### config.mk
export PLATFORM = asap7
export DESIGN_NAME = uart_msg_sequencer
export DESIGN_NICKNAME = d
export VERILOG_FILES = /design/src/rtl/uart_msg_sequencer.sv
export SDC_FILE = /design/constraint.sdc
export NUM_CORES = 1
export LEC_CHECK = 0
export BUFFER_PORTS_ARGS = -buffer_cell BUFx2_ASAP7_75t_R
export CORE_MARGIN = 1
export CORE_UTILIZATION = 57
export CORNER = TC
export CTS_BUF_LIST = BUFx4_ASAP7_75t_R BUFx8_ASAP7_75t_R
export CTS_CLUSTER_DIAMETER = 30
export DETAILED_ROUTE_END_ITERATION = 16
export PLACE_DENSITY = 0.87
export SKIP_LAST_GASP = 1
export SYNTH_ARGS = -nofsm -noshare
export SYNTH_HDL_FRONTEND = slang
export SYNTH_SLANG_ARGS = --single-unit
export TNS_END_PERCENT = 5
### constraint.sdc
# times in ps, capacitances in fF
create_clock -name clk -period 250 [get_ports clk]
set_input_delay 25 -clock clk [delete_from_list [all_inputs] [get_ports clk]]
set_output_delay 25 -clock clk [all_outputs]
set_load 2 [all_outputs]
### src/rtl/uart_msg_sequencer.sv
// uart_msg_sequencer: turns game event pulses (flip, match, win) into short
// ASCII messages handed one byte at a time to a UART transmitter.
// Events are captured into per-source pending flags. A fixed-priority arbiter
// (win > match > flip) moves them into a 4-entry FIFO, and a three-state FSM
// streams each FIFO entry out as a complete message.
// Optional feature: define UART_SEQ_DROP_CNT_EN to add the drop_count port and
// a saturating counter of events lost to overwrite while still pending.
module uart_msg_sequencer (
   input  logic       clk,
   input  logic       reset,
   input  logic [3:0] card_pos,
   input  logic       card_flipped,
   input  logic       card_matched,
   input  logic       game_won,
   input  logic [7:0] move_count,
   input  logic       tx_done,
   output logic       tx_start,
   output logic [7:0] tx_data,
   output logic       busy
`ifdef UART_SEQ_DROP_CNT_EN
   ,
   output logic [7:0] drop_count
`endif
);

   localparam logic [1:0] T_FLIP  = 2'd0;
   localparam logic [1:0] T_MATCH = 2'd1;
   localparam logic [1:0] T_WIN   = 2'd2;

   typedef enum logic [1:0] {S_IDLE, S_SEND, S_WAIT} state_t;

   // Uppercase ASCII hex digit for a nibble.
   function automatic logic [7:0] hex_ascii(input logic [3:0] n);
      hex_ascii = (n < 4'd10) ? (8'h30 + {4'h0, n}) : (8'h37 + {4'h0, n});
   endfunction

   // Byte idx of the message built from one FIFO entry.
   function automatic logic [7:0] msg_byte(input logic [1:0] typ,
                                           input logic [7:0] pay,
                                           input logic [2:0] idx);
      logic [7:0] b;
      b = 8'h00;
      if (typ == T_WIN) begin
         case (idx)
            3'd0:    b = 8'h57;
            3'd1:    b = hex_ascii(pay[7:4]);
            3'd2:    b = hex_ascii(pay[3:0]);
            3'd3:    b = 8'h0D;
            default: b = 8'h0A;
         endcase
      end else begin
         case (idx)
            3'd0:    b = (typ == T_MATCH) ? 8'h4D : 8'h46;
            3'd1:    b = hex_ascii(pay[3:0]);
            3'd2:    b = 8'h0D;
            default: b = 8'h0A;
         endcase
      end
      msg_byte = b;
   endfunction

   // pending capture
   logic       r_pend_f, r_pend_m, r_pend_w;
   logic [3:0] r_pos_f, r_pos_m;
   logic [7:0] r_mv_w;

   // message FIFO: {type[1:0], payload[7:0]}
   logic [9:0] r_fifo [0:3];
   logic [1:0] r_wr_ptr, r_rd_ptr;
   logic [2:0] r_count;

   // sender
   state_t     r_state, w_state_nxt;
   logic [1:0] r_msg_type;
   logic [7:0] r_msg_pay;
   logic [2:0] r_idx;
   logic [7:0] r_tx_data;
   logic       r_busy;

   logic       w_pop, w_adv, w_last, w_can_push, w_push;
   logic       w_gnt_f, w_gnt_m, w_gnt_w;
   logic [9:0] w_push_data, w_head;

   assign w_head = r_fifo[r_rd_ptr];
   assign w_last = (r_msg_type == T_WIN) ? (r_idx == 3'd4) : (r_idx == 3'd3);

   // A full FIFO still accepts a push when the FSM pops in the same cycle.
   assign w_can_push = (r_count != 3'd4) | w_pop;
   assign w_gnt_w    = w_can_push & r_pend_w;
   assign w_gnt_m    = w_can_push & r_pend_m & ~r_pend_w;
   assign w_gnt_f    = w_can_push & r_pend_f & ~r_pend_w & ~r_pend_m;
   assign w_push     = w_gnt_w | w_gnt_m | w_gnt_f;

   // arbiter: select the winning pending source's FIFO entry
   always_comb begin
      w_push_data = {T_FLIP, 4'h0, r_pos_f};
      if (w_gnt_w)      w_push_data = {T_WIN, r_mv_w};
      else if (w_gnt_m) w_push_data = {T_MATCH, 4'h0, r_pos_m};
   end

   // FSM next-state and outputs; tx_done only matters in WAIT
   always_comb begin
      w_state_nxt = r_state;
      w_pop       = 1'b0;
      w_adv       = 1'b0;
      tx_start    = 1'b0;
      case (r_state)
         S_IDLE: begin
            if (r_count != 3'd0) begin
               w_pop       = 1'b1;
               w_state_nxt = S_SEND;
            end
         end
         S_SEND: begin
            tx_start    = 1'b1;
            w_state_nxt = S_WAIT;
         end
         S_WAIT: begin
            if (tx_done) begin
               if (w_last) begin
                  w_state_nxt = S_IDLE;
               end else begin
                  w_adv       = 1'b1;
                  w_state_nxt = S_SEND;
               end
            end
         end
         default: w_state_nxt = S_IDLE;
      endcase
   end

   // FSM state register
   always_ff @(posedge clk) begin
      if (reset) r_state <= S_IDLE;
      else       r_state <= w_state_nxt;
   end

   // pending flags: set on pulse, cleared on grant; a pulse beats a grant
   always_ff @(posedge clk) begin
      if (reset) begin
         r_pend_f <= 1'b0;
         r_pend_m <= 1'b0;
         r_pend_w <= 1'b0;
         r_pos_f  <= 4'h0;
         r_pos_m  <= 4'h0;
         r_mv_w   <= 8'h00;
      end else begin
         r_pend_f <= card_flipped | (r_pend_f & ~w_gnt_f);
         r_pend_m <= card_matched | (r_pend_m & ~w_gnt_m);
         r_pend_w <= game_won     | (r_pend_w & ~w_gnt_w);
         if (card_flipped) r_pos_f <= card_pos;
         if (card_matched) r_pos_m <= card_pos;
         if (game_won)     r_mv_w  <= move_count;
      end
   end

   // FIFO storage, pointers and occupancy
   always_ff @(posedge clk) begin
      if (reset) begin
         r_wr_ptr <= 2'd0;
         r_rd_ptr <= 2'd0;
         r_count  <= 3'd0;
      end else begin
         if (w_push) begin
            r_fifo[r_wr_ptr] <= w_push_data;
            r_wr_ptr         <= r_wr_ptr + 2'd1;
         end
         if (w_pop) r_rd_ptr <= r_rd_ptr + 2'd1;
         case ({w_push, w_pop})
            2'b10:   r_count <= r_count + 3'd1;
            2'b01:   r_count <= r_count - 3'd1;
            default: r_count <= r_count;
         endcase
      end
   end

   // message register, byte index and the held tx_data byte
   always_ff @(posedge clk) begin
      if (reset) begin
         r_msg_type <= T_FLIP;
         r_msg_pay  <= 8'h00;
         r_idx      <= 3'd0;
         r_tx_data  <= 8'h00;
      end else if (w_pop) begin
         r_msg_type <= w_head[9:8];
         r_msg_pay  <= w_head[7:0];
         r_idx      <= 3'd0;
         r_tx_data  <= msg_byte(w_head[9:8], w_head[7:0], 3'd0);
      end else if (w_adv) begin
         r_idx      <= r_idx + 3'd1;
         r_tx_data  <= msg_byte(r_msg_type, r_msg_pay, r_idx + 3'd1);
      end
   end

   // registered busy
   always_ff @(posedge clk) begin
      if (reset) r_busy <= 1'b0;
      else       r_busy <= r_pend_f | r_pend_m | r_pend_w | (r_count != 3'd0) |
                           (r_state != S_IDLE);
   end

   assign tx_data = r_tx_data;
   assign busy    = r_busy;

`ifdef UART_SEQ_DROP_CNT_EN
   logic       w_drop_f, w_drop_m, w_drop_w;
   logic [1:0] w_drops;
   logic [8:0] w_drop_sum;
   logic [7:0] r_drop_cnt;

   // A pulse on a source still pending and not granted this cycle loses the older event.
   assign w_drop_f   = card_flipped & r_pend_f & ~w_gnt_f;
   assign w_drop_m   = card_matched & r_pend_m & ~w_gnt_m;
   assign w_drop_w   = game_won     & r_pend_w & ~w_gnt_w;
   assign w_drops    = {1'b0, w_drop_f} + {1'b0, w_drop_m} + {1'b0, w_drop_w};
   assign w_drop_sum = {1'b0, r_drop_cnt} + {7'd0, w_drops};

   // saturating drop counter
   always_ff @(posedge clk) begin
      if (reset) r_drop_cnt <= 8'h00;
      else       r_drop_cnt <= w_drop_sum[8] ? 8'hFF : w_drop_sum[7:0];
   end

   assign drop_count = r_drop_cnt;
`endif

endmodule
==> results.yml, run 1 <==
outcome:
  status: "finished, violations left"
  violations: "negative setup slack"
timing:
  setup_ws_ps: -24.11
  rsz0062_at_grt: "true"
  fin_tns_setup_ps: -807.4
  timing.final.hold_violations: 0
  min_period_ps: 274.1
  max_slew_margin_pct: 56.50
  setup_viol: 59
  worst_pin_slew_ps: 139.2
  finalCritPeriodShare_pct: 109.6
  finalClockSkew_ps: 3.954
  fmax_ghz: 3.648
  slew_viol_final: 0
drt:
  drcViolationCount: 0
  wl_per_cell_um: 1.694
  num_vias: 4679
  drtIter0Drc: 85
  routed_wl_um: 1169
  drtAntennaViolNets: 0
  first_pass_iters: 4
  avgViaCountPerCell: 6.781
hold_path:
  holdPathStages: 3
  hold_end: "r_mv_w[2]$_SDFFE_PP0P_"
  hp-start: "move_count[2]"
  hold_path.class: "in -> reg"
place:
  dpl.hpwl_um: 819
  dp_slack_ps: -23.40
  io_buffers: 26
  finalWeightedCongestion: 0.5237
logic_synthesis:
  synthFlopType: "DFFHQNx1"
  synthCells: 519
  synth.most_common_cell: "DFFHQNx1"
  syn-cell-area_um2: 66.22
  postSynth.asyncResetShare_pct: 0
  yosysWarnings: 1
  seq_area_frac_synth_pct: 40.07
  syn_nets: 537
  avgSynthCellArea_um2: 0.1276
  synth_cell_types: 35
  yosys-top-cells-count: "DFFHQNx1 (91), NAND2x1 (84), INVx1 (55)"
  synth_top_area_share_pct: 40.07
  synth_area_leader_cell: "DFFHQNx1"
  synth_seq_cells: 91
  synth_area_leaders: "DFFHQNx1 (40%), NAND2x1 (11%), OA211x2 (8.8%)"
critical_path:
  critPathCaptureType: "register"
  cp_max_fo: 5
  rrSetupSlack_ps: -24
  critPathLaunchType: "register"
  criticalPathCategory: "reg -> reg"
  cp_common_cell: "NAND2x2"
  worstPathArrival_ps: 328
  r2r-end: "r_fifo[2][6]$_DFFE_PP_"
  reg2reg_depth: 7
  cp_num_buf_inv: 1
  crit_family: "simple AND/OR/NAND/NOR gates"
  slowest_stage: "DFFHQNx1"
  cp.required_ps: 304
  path_cells: "NAND2x2 > AND4x2 > OR2x2 > OR4x1 > BUFx6f > NAND2x2 > OA21x2"
  cpPeakStageDelay_ps: 69
  r2r_start: "r_state[1]$_SDFFE_PP0P_"
pwr:
  power.total_w: 0.002102
  comb_power_share_pct: 49.2
  p_leak_nw: 70.30
  seq_power_share_pct: 38.8
  p_clk_share_pct: 12.0
  peakVddDrop_mv: 15.23
  p_per_area_mw_per_mm2: 27160
  p_int_w: 0.001396
  p_sw_w: 0.0007060
  swShare_pct: 33.59
clocking:
  cts_buffer_depth: 2
  root_buffer: "BUFx4"
  clkSlewWorstSetupHoldPaths_ps: 26
  cts_buffers: 9
  clock_latency_ps: 65
  htree_levels: 3
  cts_sinks: 91
  cts_tree: "done"
grt:
  grt_pass1_wl_um: 1915
  grt_max_degree: 42
  grt_pass1_vias: 4430
  gr-total-overflow: 0
  grtUsageTotal_pct: 8.807
die:
  ioPinCount: 28
  start_util_pct: 58.52
  die_y_um: 12.78
  die-area_um2: 163.3
  design.core.area_um2: 113.2
  std_cell_rows: 39
  fp.dieW_um: 12.78
finish:
  drive_gt1_share_pct: 44.77
  fin_util_pct: 68.39
  antenna_cells: 0
  layout.nets: 625
  syn_to_final_growth_pct: 16.87
run:
  maxCapViolCount: 0
-- kinds of logic after synthesis --
kind of cell    Yosys count  share of synthesized area (%)
simple gates            182                          24.70
flops                    91                          40.07
other cells               1                        0.06605
buf+inv                  85                          7.860
compound gates          151                          25.10
xor+xnor                  9                          2.202
-- metrics by stage --
stage          area (um^2)  cells  hold slack [ps]
6_report             77.39    690            5.464
5_1_grt              77.39    690           0.9741
4_1_cts              76.47    685            2.798
3_5_place_dp         73.05    649            55.17
3_3_place_gp         73.05    649            54.10
2_1_floorplan        66.22    519            44.14
-- what timing repair did --
| item | in CTS | in global routing |
|---|---|---|
| resized for setup | 6 | 11 |
| setup buffers | 3 | 2 |
| gates cloned | 2 | 2 |
| hold endpoints to repair | 19 | 1 |
| endpoints found under the setup margin | 61 | 62 |
| pin swaps | 2 | 5 |
| hold buffers | 15 | 1 |
-- placed cells by master (no fill, tap or decap), types with 3 or more instances in the layout --
cell type  synthesis  layout
NAND2x1           84      78
BUFx6f             7      12
BUFx3              8      50
AND4x1             5       5
BUFx4              0       9
AO32x1             3       3
DFFHQNx1          91      91
AO21x2             3       4
OR3x1             22      21
AND3x1            19      18
OA211x2           50      50
AO21x1            19      18
BUFx8              0       3
AND2x2            15      15
OR2x2              5       4
AOI21x1           11      11
OR4x1              7       7
INVx3              0       3
BUFx2             14      43
NAND2x2            2       8
OA21x2            54      54
XNOR2x2            6       6
NOR2x1            19      18
INVx1             55      55
OAI21x1            5       5
-- power by group through the flow --
stage	registers, W	clock network, W	logic (W)
CTS	0.000811	0.000253	0.00102
floorplan	0.000835	0	0.000800
global route	0.000825	0.000267	0.00108
global placement	0.000830	0	0.000986
finish	0.000816	0.000253	0.00103
detailed placement	0.000832	0	0.00100
-- registers in the layout, indices dropped and copies added, names as in the netlist, named ones only --
register and flops:
r_wr_ptr 2, r_pend_w 1, r_pos_f 4, r_pend_m 1
r_rd_ptr 2, tx_data 7, r_idx 3, busy 1
r_mv_w 8, r_count 3, r_fifo 40, r_pend_f 1
r_msg_pay 8, r_pos_m 4, r_state 2, r_msg_type 2
-- routing by layer --
layer,share of wire (%),up-vias,wire length (um),global-route usage (%)
M1,-,1933,-,-
M2,37,2512,430,18.25
M3,54,210,629,19.67
M4,7.5,24,88,2.283
M5,1.7,0,20,2.358
M6,0,0,0,0
M7,0,-,0,0
-- worst max-delay path by stage --
| stage | from | endpoint | slack, ps | cells past startpoint |
|---|---|---|---|---|
| CTS | r_state[1]$_SDFFE_PP0P_ | r_fifo[2][9]$_DFFE_PP_ | -20 | 7 |
| floorplan | r_count[2]$_SDFFE_PP0P_ | r_fifo[1][4]$_DFFE_PP_ | -21 | 8 |
| detailed placement | r_state[1]$_SDFFE_PP0P_ | r_fifo[0][3]$_DFFE_PP_ | -23 | 7 |
| finish | r_state[1]$_SDFFE_PP0P_ | r_fifo[2][6]$_DFFE_PP_ | -24 | 7 |
| global placement | r_state[1]$_SDFFE_PP0P_ | r_fifo[0][4]$_DFFE_PP_ | -20 | 7 |
| global route | r_state[1]$_SDFFE_PP0P_ | r_fifo[1][9]$_DFFE_PP_ | -30 | 7 |
-- worst reg2reg max path: cells and delay by family, from the launching register on --
family                 cells  stage delay, ps
AOI/OAI and AO/OA          1              23
buffers and inverters      1              32
DFF                        1              69
and+or+nand+nor            5             140
-- layout make-up --
cell class	instances	area, um^2
Sequential cell	91	26.54
Tap cell	78	2.274
Clock inverter	4	0.2770
Tie cell	1	0.04374
Timing Repair Buffer	106	9.375
Inverter	56	2.464
Multi-Input combinational cell	342	34.98
Fill cell	541	35.76
Clock buffer	12	1.443
Note: power is estimated with default switching activity, not from simulation.
==> inputs of run 2 (changes only) <==
--- a/config.mk
+++ b/config.mk
@@ -6,8 +6,10 @@
 export NUM_CORES = 1
 export LEC_CHECK = 0
 export BUFFER_PORTS_ARGS = -buffer_cell BUFx2_ASAP7_75t_R
+export CELL_PAD_IN_SITES_DETAIL_PLACEMENT = 1
+export CELL_PAD_IN_SITES_GLOBAL_PLACEMENT = 2
 export CORE_MARGIN = 1
-export CORE_UTILIZATION = 57
+export CORE_UTILIZATION = 38
 export CORNER = TC
 export CTS_BUF_LIST = BUFx4_ASAP7_75t_R BUFx8_ASAP7_75t_R
 export CTS_CLUSTER_DIAMETER = 30
==> run 2 against run 1 <==
  * Sequential power down 0.5%
  * Sequential share of layout area decreased by 0.26 points
  * Core utilization down 23 points
  * Clock skew rose by 1.1 ps
  * Power fell by 0.34%
  * The run still ends with negative setup slack unresolved
  * Via count decreased by 0.58%
  * Highest routed layer unchanged
  * Largest cell class unchanged
==> results.yml, run 2 (synthesis gave the netlist of run 1 again) <==
pwr:
  peakVddDrop_mv: 5.764
  p_per_area_mw_per_mm2: 26860
  p_leak_nw: 69.38
die:
  ioPinCount: 28
  start_util_pct: 38.94
  die-area_um2: 231.1
  die_y_um: 15.20
  design.core.area_um2: 170.1
  fp.dieW_um: 15.20
  std_cell_rows: 48
finish:
  seqCellArea_um2: 26.54
  fin_cells: 711
  syn_to_final_growth_pct: 17.75
  final_cell_mix: "DFFHQNx1 (91), NAND2x1 (83), INVx1 (54), OA21x2 (54)"
  layout.nets: 628
  num-fill-cells: 1090
  layout_commonest_cell: "DFFHQNx1"
  drive_gt1_share_pct: 44.39
  top_register: "r_fifo"
  fin_area_um2: 77.97
  antenna_cells: 0
  top_regs: "r_fifo: 40 flops, r_msg_pay: 8 flops, r_mv_w: 8 flops"
  largest_reg_flops: 40
  multi_input_area_um2: 34.64
clocking:
  cts_tree: "done"
  cts_sinks: 91
  root_buffer: "BUFx4"
  htree_levels: 3
  cts_buffer_depth: 2
  cts_buffers: 9
  clock_latency_ps: 67
  clkSlewWorstSetupHoldPaths_ps: 30
timing:
  timing.final.hold_violations: 0
  rsz0062_at_grt: "true"
  finalClockSkew_ps: 5.017
  fmax_ghz: 3.725
  setup_viol: 58
  min_period_ps: 268.5
  worst_pin_slew_ps: 144.7
  finalCritPeriodShare_pct: 107.4
  hold_slack_ps: 2.507
  slew_viol_final: 0
  fin_tns_setup_ps: -708.2
  max_slew_margin_pct: 54.79
  setup_ws_ps: -18.47
drt:
  drtIter0Drc: 94
  wl_per_cell_um: 1.850
  drtAntennaViolNets: 0
  dr_wl_m3_um: 712
  wl_m2_um: 516
  first_pass_iters: 3
  routed_wl_um: 1315
  drcViolationCount: 0
  wl_m4_um: 67
  avgViaCountPerCell: 6.543
  num_vias: 4652
critical_path:
  cpPeakStageDelay_ps: 69
  criticalPathCategory: "reg -> reg"
  cp_max_fo: 5
  path_cells: "NAND2x2 > AND4x2 > OR2x2 > OR4x1 > BUFx3 > NAND2x1 > OA21x2"
  critPathLaunchType: "register"
  cp.required_ps: 306
  worstPathArrival_ps: 325
  critPathCaptureType: "register"
  slowest_stage: "DFFHQNx1"
outcome:
  status: "finished, violations left"
  violations: "negative setup slack"
grt:
  grt_pass1_vias: 4550
  grtUsageTotal_pct: 7.150
  gr-total-overflow: 0
  grt_max_degree: 33
  grt_pass1_wl_um: 2137
place:
  io_buffers: 26
  finalWeightedCongestion: 0.5968
  dpl_cell_area_um2: 73.57
  dpl.hpwl_um: 940.7
  dp.cells: 667
run:
  maxCapViolCount: 0
hold_path:
  hold_path.class: "in -> reg"
-- run 2: cell count changes in the layout (fill, tap and decap cells not counted), moves of 2 or more --
cell | before | now
BUFx2 | 43 | 49
BUFx6f | 12 | 10
BUFx8 | 3 | 0
NAND2x2 | 8 | 3
NAND2x1 | 78 | 83
CKINVDCx6p67 | 0 | 2
-- run 2: per-stage QoR --
step | utilization, % | power, W | setup WS [ps]
2_1_floorplan | - | 0.001636 | -20.51
3_3_place_gp | 43.26 | 0.001830 | -23.41
3_5_place_dp | 43.26 | 0.001850 | -27.97
4_1_cts | 45.51 | 0.002102 | -17.34
5_1_grt | 45.85 | 0.002173 | -27.54
6_report | 45.85 | 0.002095 | -18.47
-- run 2: final cells by class --
type	instances	area share [%]
inverter	56	3.179
sequential	91	34.03
clock buffer	9	1.178
tap	96	3.590
tie	1	0.05610
clock inverter	7	1.477
timing repair buffer	109	12.06
multi-input combinational	342	44.43
-- run 2: worst paths after layout --
kind	from	to	slack, ps	cells past startpoint
worst min-delay path	card_flipped	r_pend_f$_SDFF_PP0_	3	3
worst max-delay path	r_state[1]$_SDFFE_PP0P_	r_fifo[1][5]$_DFFE_PP_	-18	7
worst max register to register	r_state[1]$_SDFFE_PP0P_	r_fifo[1][5]$_DFFE_PP_	-18	7
worst min register to register	tx_data[4]$_SDFFE_PP0P_	tx_data[4]$_SDFFE_PP0P_	59	1
-- run 2: timing repair --
item	CTS	global route
hold buffers	15	8
cloned	2	0
gates resized for setup	9	0
hold endpoints to repair	25	8
pin swaps	7	0
setup buffers	3	0
endpoints found under the setup margin	60	61
-- run 2: power breakdown --
part / switching, W / internal (W)
registers: 0.000113 / 0.000699
logic: 0.000452 / 0.000581
clock network: 0.000166 / 0.0000834
total: 0.000732 / 0.00136
-- run 2: layer usage --
layer / track usage (%) / part of all wire [%] / vias up
M4: 2.456 / 5.1 / 26
M7: 0 / 0 / -
M1: - / - / 1939
M6: 0 / 0 / 0
M5: 1.287 / 1.5 / 0
M3: 16.04 / 54 / 125
M2: 14.64 / 39 / 2562
-- run 2: worst max-delay path: cells and delay by family (launching register included) --
kind | cells | cell delay (ps)
simple gates | 5 | 131
flops | 1 | 69
buf+inv | 1 | 33
compound gates | 1 | 23
==> inputs of run 3 (changes only) <==
==> config.mk (replaced) <==
export PLATFORM = asap7
export DESIGN_NAME = uart_msg_sequencer
export DESIGN_NICKNAME = d
export VERILOG_FILES = /design/src/rtl/uart_msg_sequencer.sv
export SDC_FILE = /design/constraint.sdc
export NUM_CORES = 1
export LEC_CHECK = 0
export CELL_PAD_IN_SITES_DETAIL_PLACEMENT = 1
export CELL_PAD_IN_SITES_GLOBAL_PLACEMENT = 2
export CORE_MARGIN = 1
export CORE_UTILIZATION = 39
export CORNER = TC
export CTS_BUF_LIST = BUFx4_ASAP7_75t_R BUFx8_ASAP7_75t_R
export CTS_CLUSTER_DIAMETER = 30
export DETAILED_ROUTE_END_ITERATION = 16
export DONT_BUFFER_PORTS = 1
export PLACE_DENSITY = 0.86
export SKIP_LAST_GASP = 1
export SLEW_MARGIN = 20
export SYNTH_ARGS = -nofsm -noshare
export SYNTH_HDL_FRONTEND = slang
export SYNTH_SLANG_ARGS = --single-unit
export TNS_END_PERCENT = 5
==> run 3 against run 2 <==
  * The flow still finishes with violations (negative setup slack)
  * Power is 1.4% higher
  * Clock power grew 5%
  * Clock skew grew 0.43 ps
  * Register-to-register slack improved by 4 ps
  * Final area down 0.32%
  * Fmax is 1.6% higher
  * Critical path depth is the same
  * Worst setup slack better by 4.3 ps
  * Cell count is 0.98% lower
==> results.yml, run 3 (synthesis gave the netlist of run 1 again) <==
pwr:
  seq_power_share_pct: 38.2
  p_int_w: 0.001394
  p_clk_share_pct: 12.4
  p_per_area_mw_per_mm2: 27340
  p_sw_w: 0.0007307
  swShare_pct: 34.39
  comb_power_share_pct: 49.5
  p_leak_nw: 69.49
  peakVddDrop_mv: 5.853
die:
  std_cell_rows: 47
  start_util_pct: 40.27
  fp.dieW_um: 15.03
  design.core.area_um2: 164.5
  ioPinCount: 28
  die_y_um: 15.03
  die-area_um2: 225.9
finish:
  syn_to_final_growth_pct: 17.37
  antenna_cells: 0
  fin_cells: 704
  drive_gt1_share_pct: 44.10
  top_regs: "r_fifo: 40 flops, r_msg_pay: 8 flops, r_mv_w: 8 flops"
  fin_area_um2: 77.73
  fin_util_pct: 47.26
  top_register: "r_fifo"
  largest_reg_flops: 40
  layout_commonest_cell: "DFFHQNx1"
  final_cell_mix: "DFFHQNx1 (91), NAND2x1 (83), INVx1 (55), OA21x2 (54), OA211x2 (50)"
  layout.nets: 623
clocking:
  clkSlewWorstSetupHoldPaths_ps: 29
  clock_latency_ps: 67
  htree_levels: 3
  root_buffer: "BUFx4"
  cts_sinks: 91
  cts_tree: "done"
  cts_buffer_depth: 2
  cts_buffers: 9
place:
  finalWeightedCongestion: 0.5573
  dpl.hpwl_um: 915.3
  dpl_cell_area_um2: 71.59
  dp.cells: 638
  io_buffers: 0
  dp_slack_ps: -26.34
hold_path:
  holdPathStages: 3
  hold_path.class: "in -> reg"
drt:
  wl_per_cell_um: 1.903
  drcViolationCount: 0
  dr_wl_m3_um: 718
  first_pass_iters: 3
  wl_m2_um: 523
  wl_m4_um: 77
  avgViaCountPerCell: 6.517
  num_vias: 4588
  drtAntennaViolNets: 0
  drtIter0Drc: 87
  routed_wl_um: 1340
timing:
  fmax_ghz: 3.785
  slew_viol_final: 0
  finalClockSkew_ps: 5.450
  finalCritPeriodShare_pct: 105.7
  rsz0062_at_grt: "true"
  min_period_ps: 264.2
  worst_pin_slew_ps: 147.9
  setup_viol: 49
  max_slew_margin_pct: 53.79
  setup_ws_ps: -14.22
  timing.final.hold_violations: 0
critical_path:
  cp_num_buf_inv: 1
  slowest_stage: "DFFHQNx1"
  reg2reg_depth: 7
  cp.required_ps: 306
  criticalPathCategory: "reg -> reg"
  critPathLaunchType: "register"
  cpPeakStageDelay_ps: 70
  critPathCaptureType: "register"
  cp_max_fo: 6
  crit_family: "simple AND/OR/NAND/NOR gates"
  path_cells: "NAND2x2 > AND4x2 > OR2x6 > OR4x1 > BUFx3 > NAND2x1 > OA21x2"
  cp_num_cells: 7
  worstPathArrival_ps: 320
outcome:
  violations: "negative setup slack"
  status: "finished, violations left"
run:
  maxCapViolCount: 0
grt:
  grt_pass1_vias: 4693
  grt_max_degree: 42
  grt_pass1_wl_um: 2184
  gr-total-overflow: 0
  grtUsageTotal_pct: 7.403
run 3: cell count changes in the layout (fill, tap and decap cells not counted), sizes merged:
| cell | before | now |
|---|---|---|
| CKINVDC | 2 | 1 |
| BUF | 118 | 115 |
| INV | 61 | 60 |
run 3: layout make-up:
type / instances / area (um^2)
fill: 1106 / 86.74
multi-input combinational: 342 / 34.82
sequential: 91 / 26.54
timing repair buffer: 104 / 9.156
tap: 94 / 2.741
inverter: 56 / 2.464
clock buffer: 11 / 1.196
clock inverter: 5 / 0.7727
tie: 1 / 0.04374
run 3: power by group through the flow:
stage | Combinational, W | Sequential, W | Clock [W]
global route | 0.00110 | 0.000822 | 0.000279
CTS | 0.00104 | 0.000812 | 0.000266
finish | 0.00105 | 0.000811 | 0.000263
global placement | 0.000999 | 0.000831 | 0
floorplan | 0.000800 | 0.000835 | 0
detailed placement | 0.00102 | 0.000833 | 0
run 3: worst register-to-register path: stages, from the launching register on:
cell,delay (ps)
DFFHQNx1,70
NAND2x2,14
AND4x2,23
OR2x6,29
OR4x1,50
BUFx3,33
NAND2x1,14
OA21x2,23
run 3: per-stage QoR:
stage	power [W]	TNS, ps	hold WS, ps
finish	0.002125	-386.9	5.121
global route	0.002203	-798.6	0.4487
CTS	0.002118	-718.3	0.4881
detailed placement	0.001850	-987.0	21.45
global placement	0.001830	-852.0	21.11
floorplan	0.001636	-875.6	44.14
run 3: what timing repair did:
action,CTS,global route
resized for setup,4,10
hold endpoints to repair,26,8
setup buffers,2,2
pin swaps,2,8
hold buffers,36,8
endpoints found under the setup margin,58,62
cloned,2,0
run 3: path summary, 6_finish.rpt:
path,end,slack [ps],start
max,r_fifo[1][5]$_DFFE_PP_,-14,r_state[0]$_SDFFE_PP0P_
min,r_pend_f$_SDFF_PP0_,5,card_flipped
max reg2reg,r_fifo[1][5]$_DFFE_PP_,-14,r_state[0]$_SDFFE_PP0P_
min reg2reg,tx_data[4]$_SDFFE_PP0P_,57,tx_data[4]$_SDFFE_PP0P_
run 3: per-layer routing:
layer	track usage [%]	part of all wire (%)	vias to the layer above
M7	0	0	-
M6	0	0	0
M5	1.466	1.5	0
M4	2.436	5.7	17
M3	16.24	54	129
M2	15.51	39	2513
M1	-	-	1929
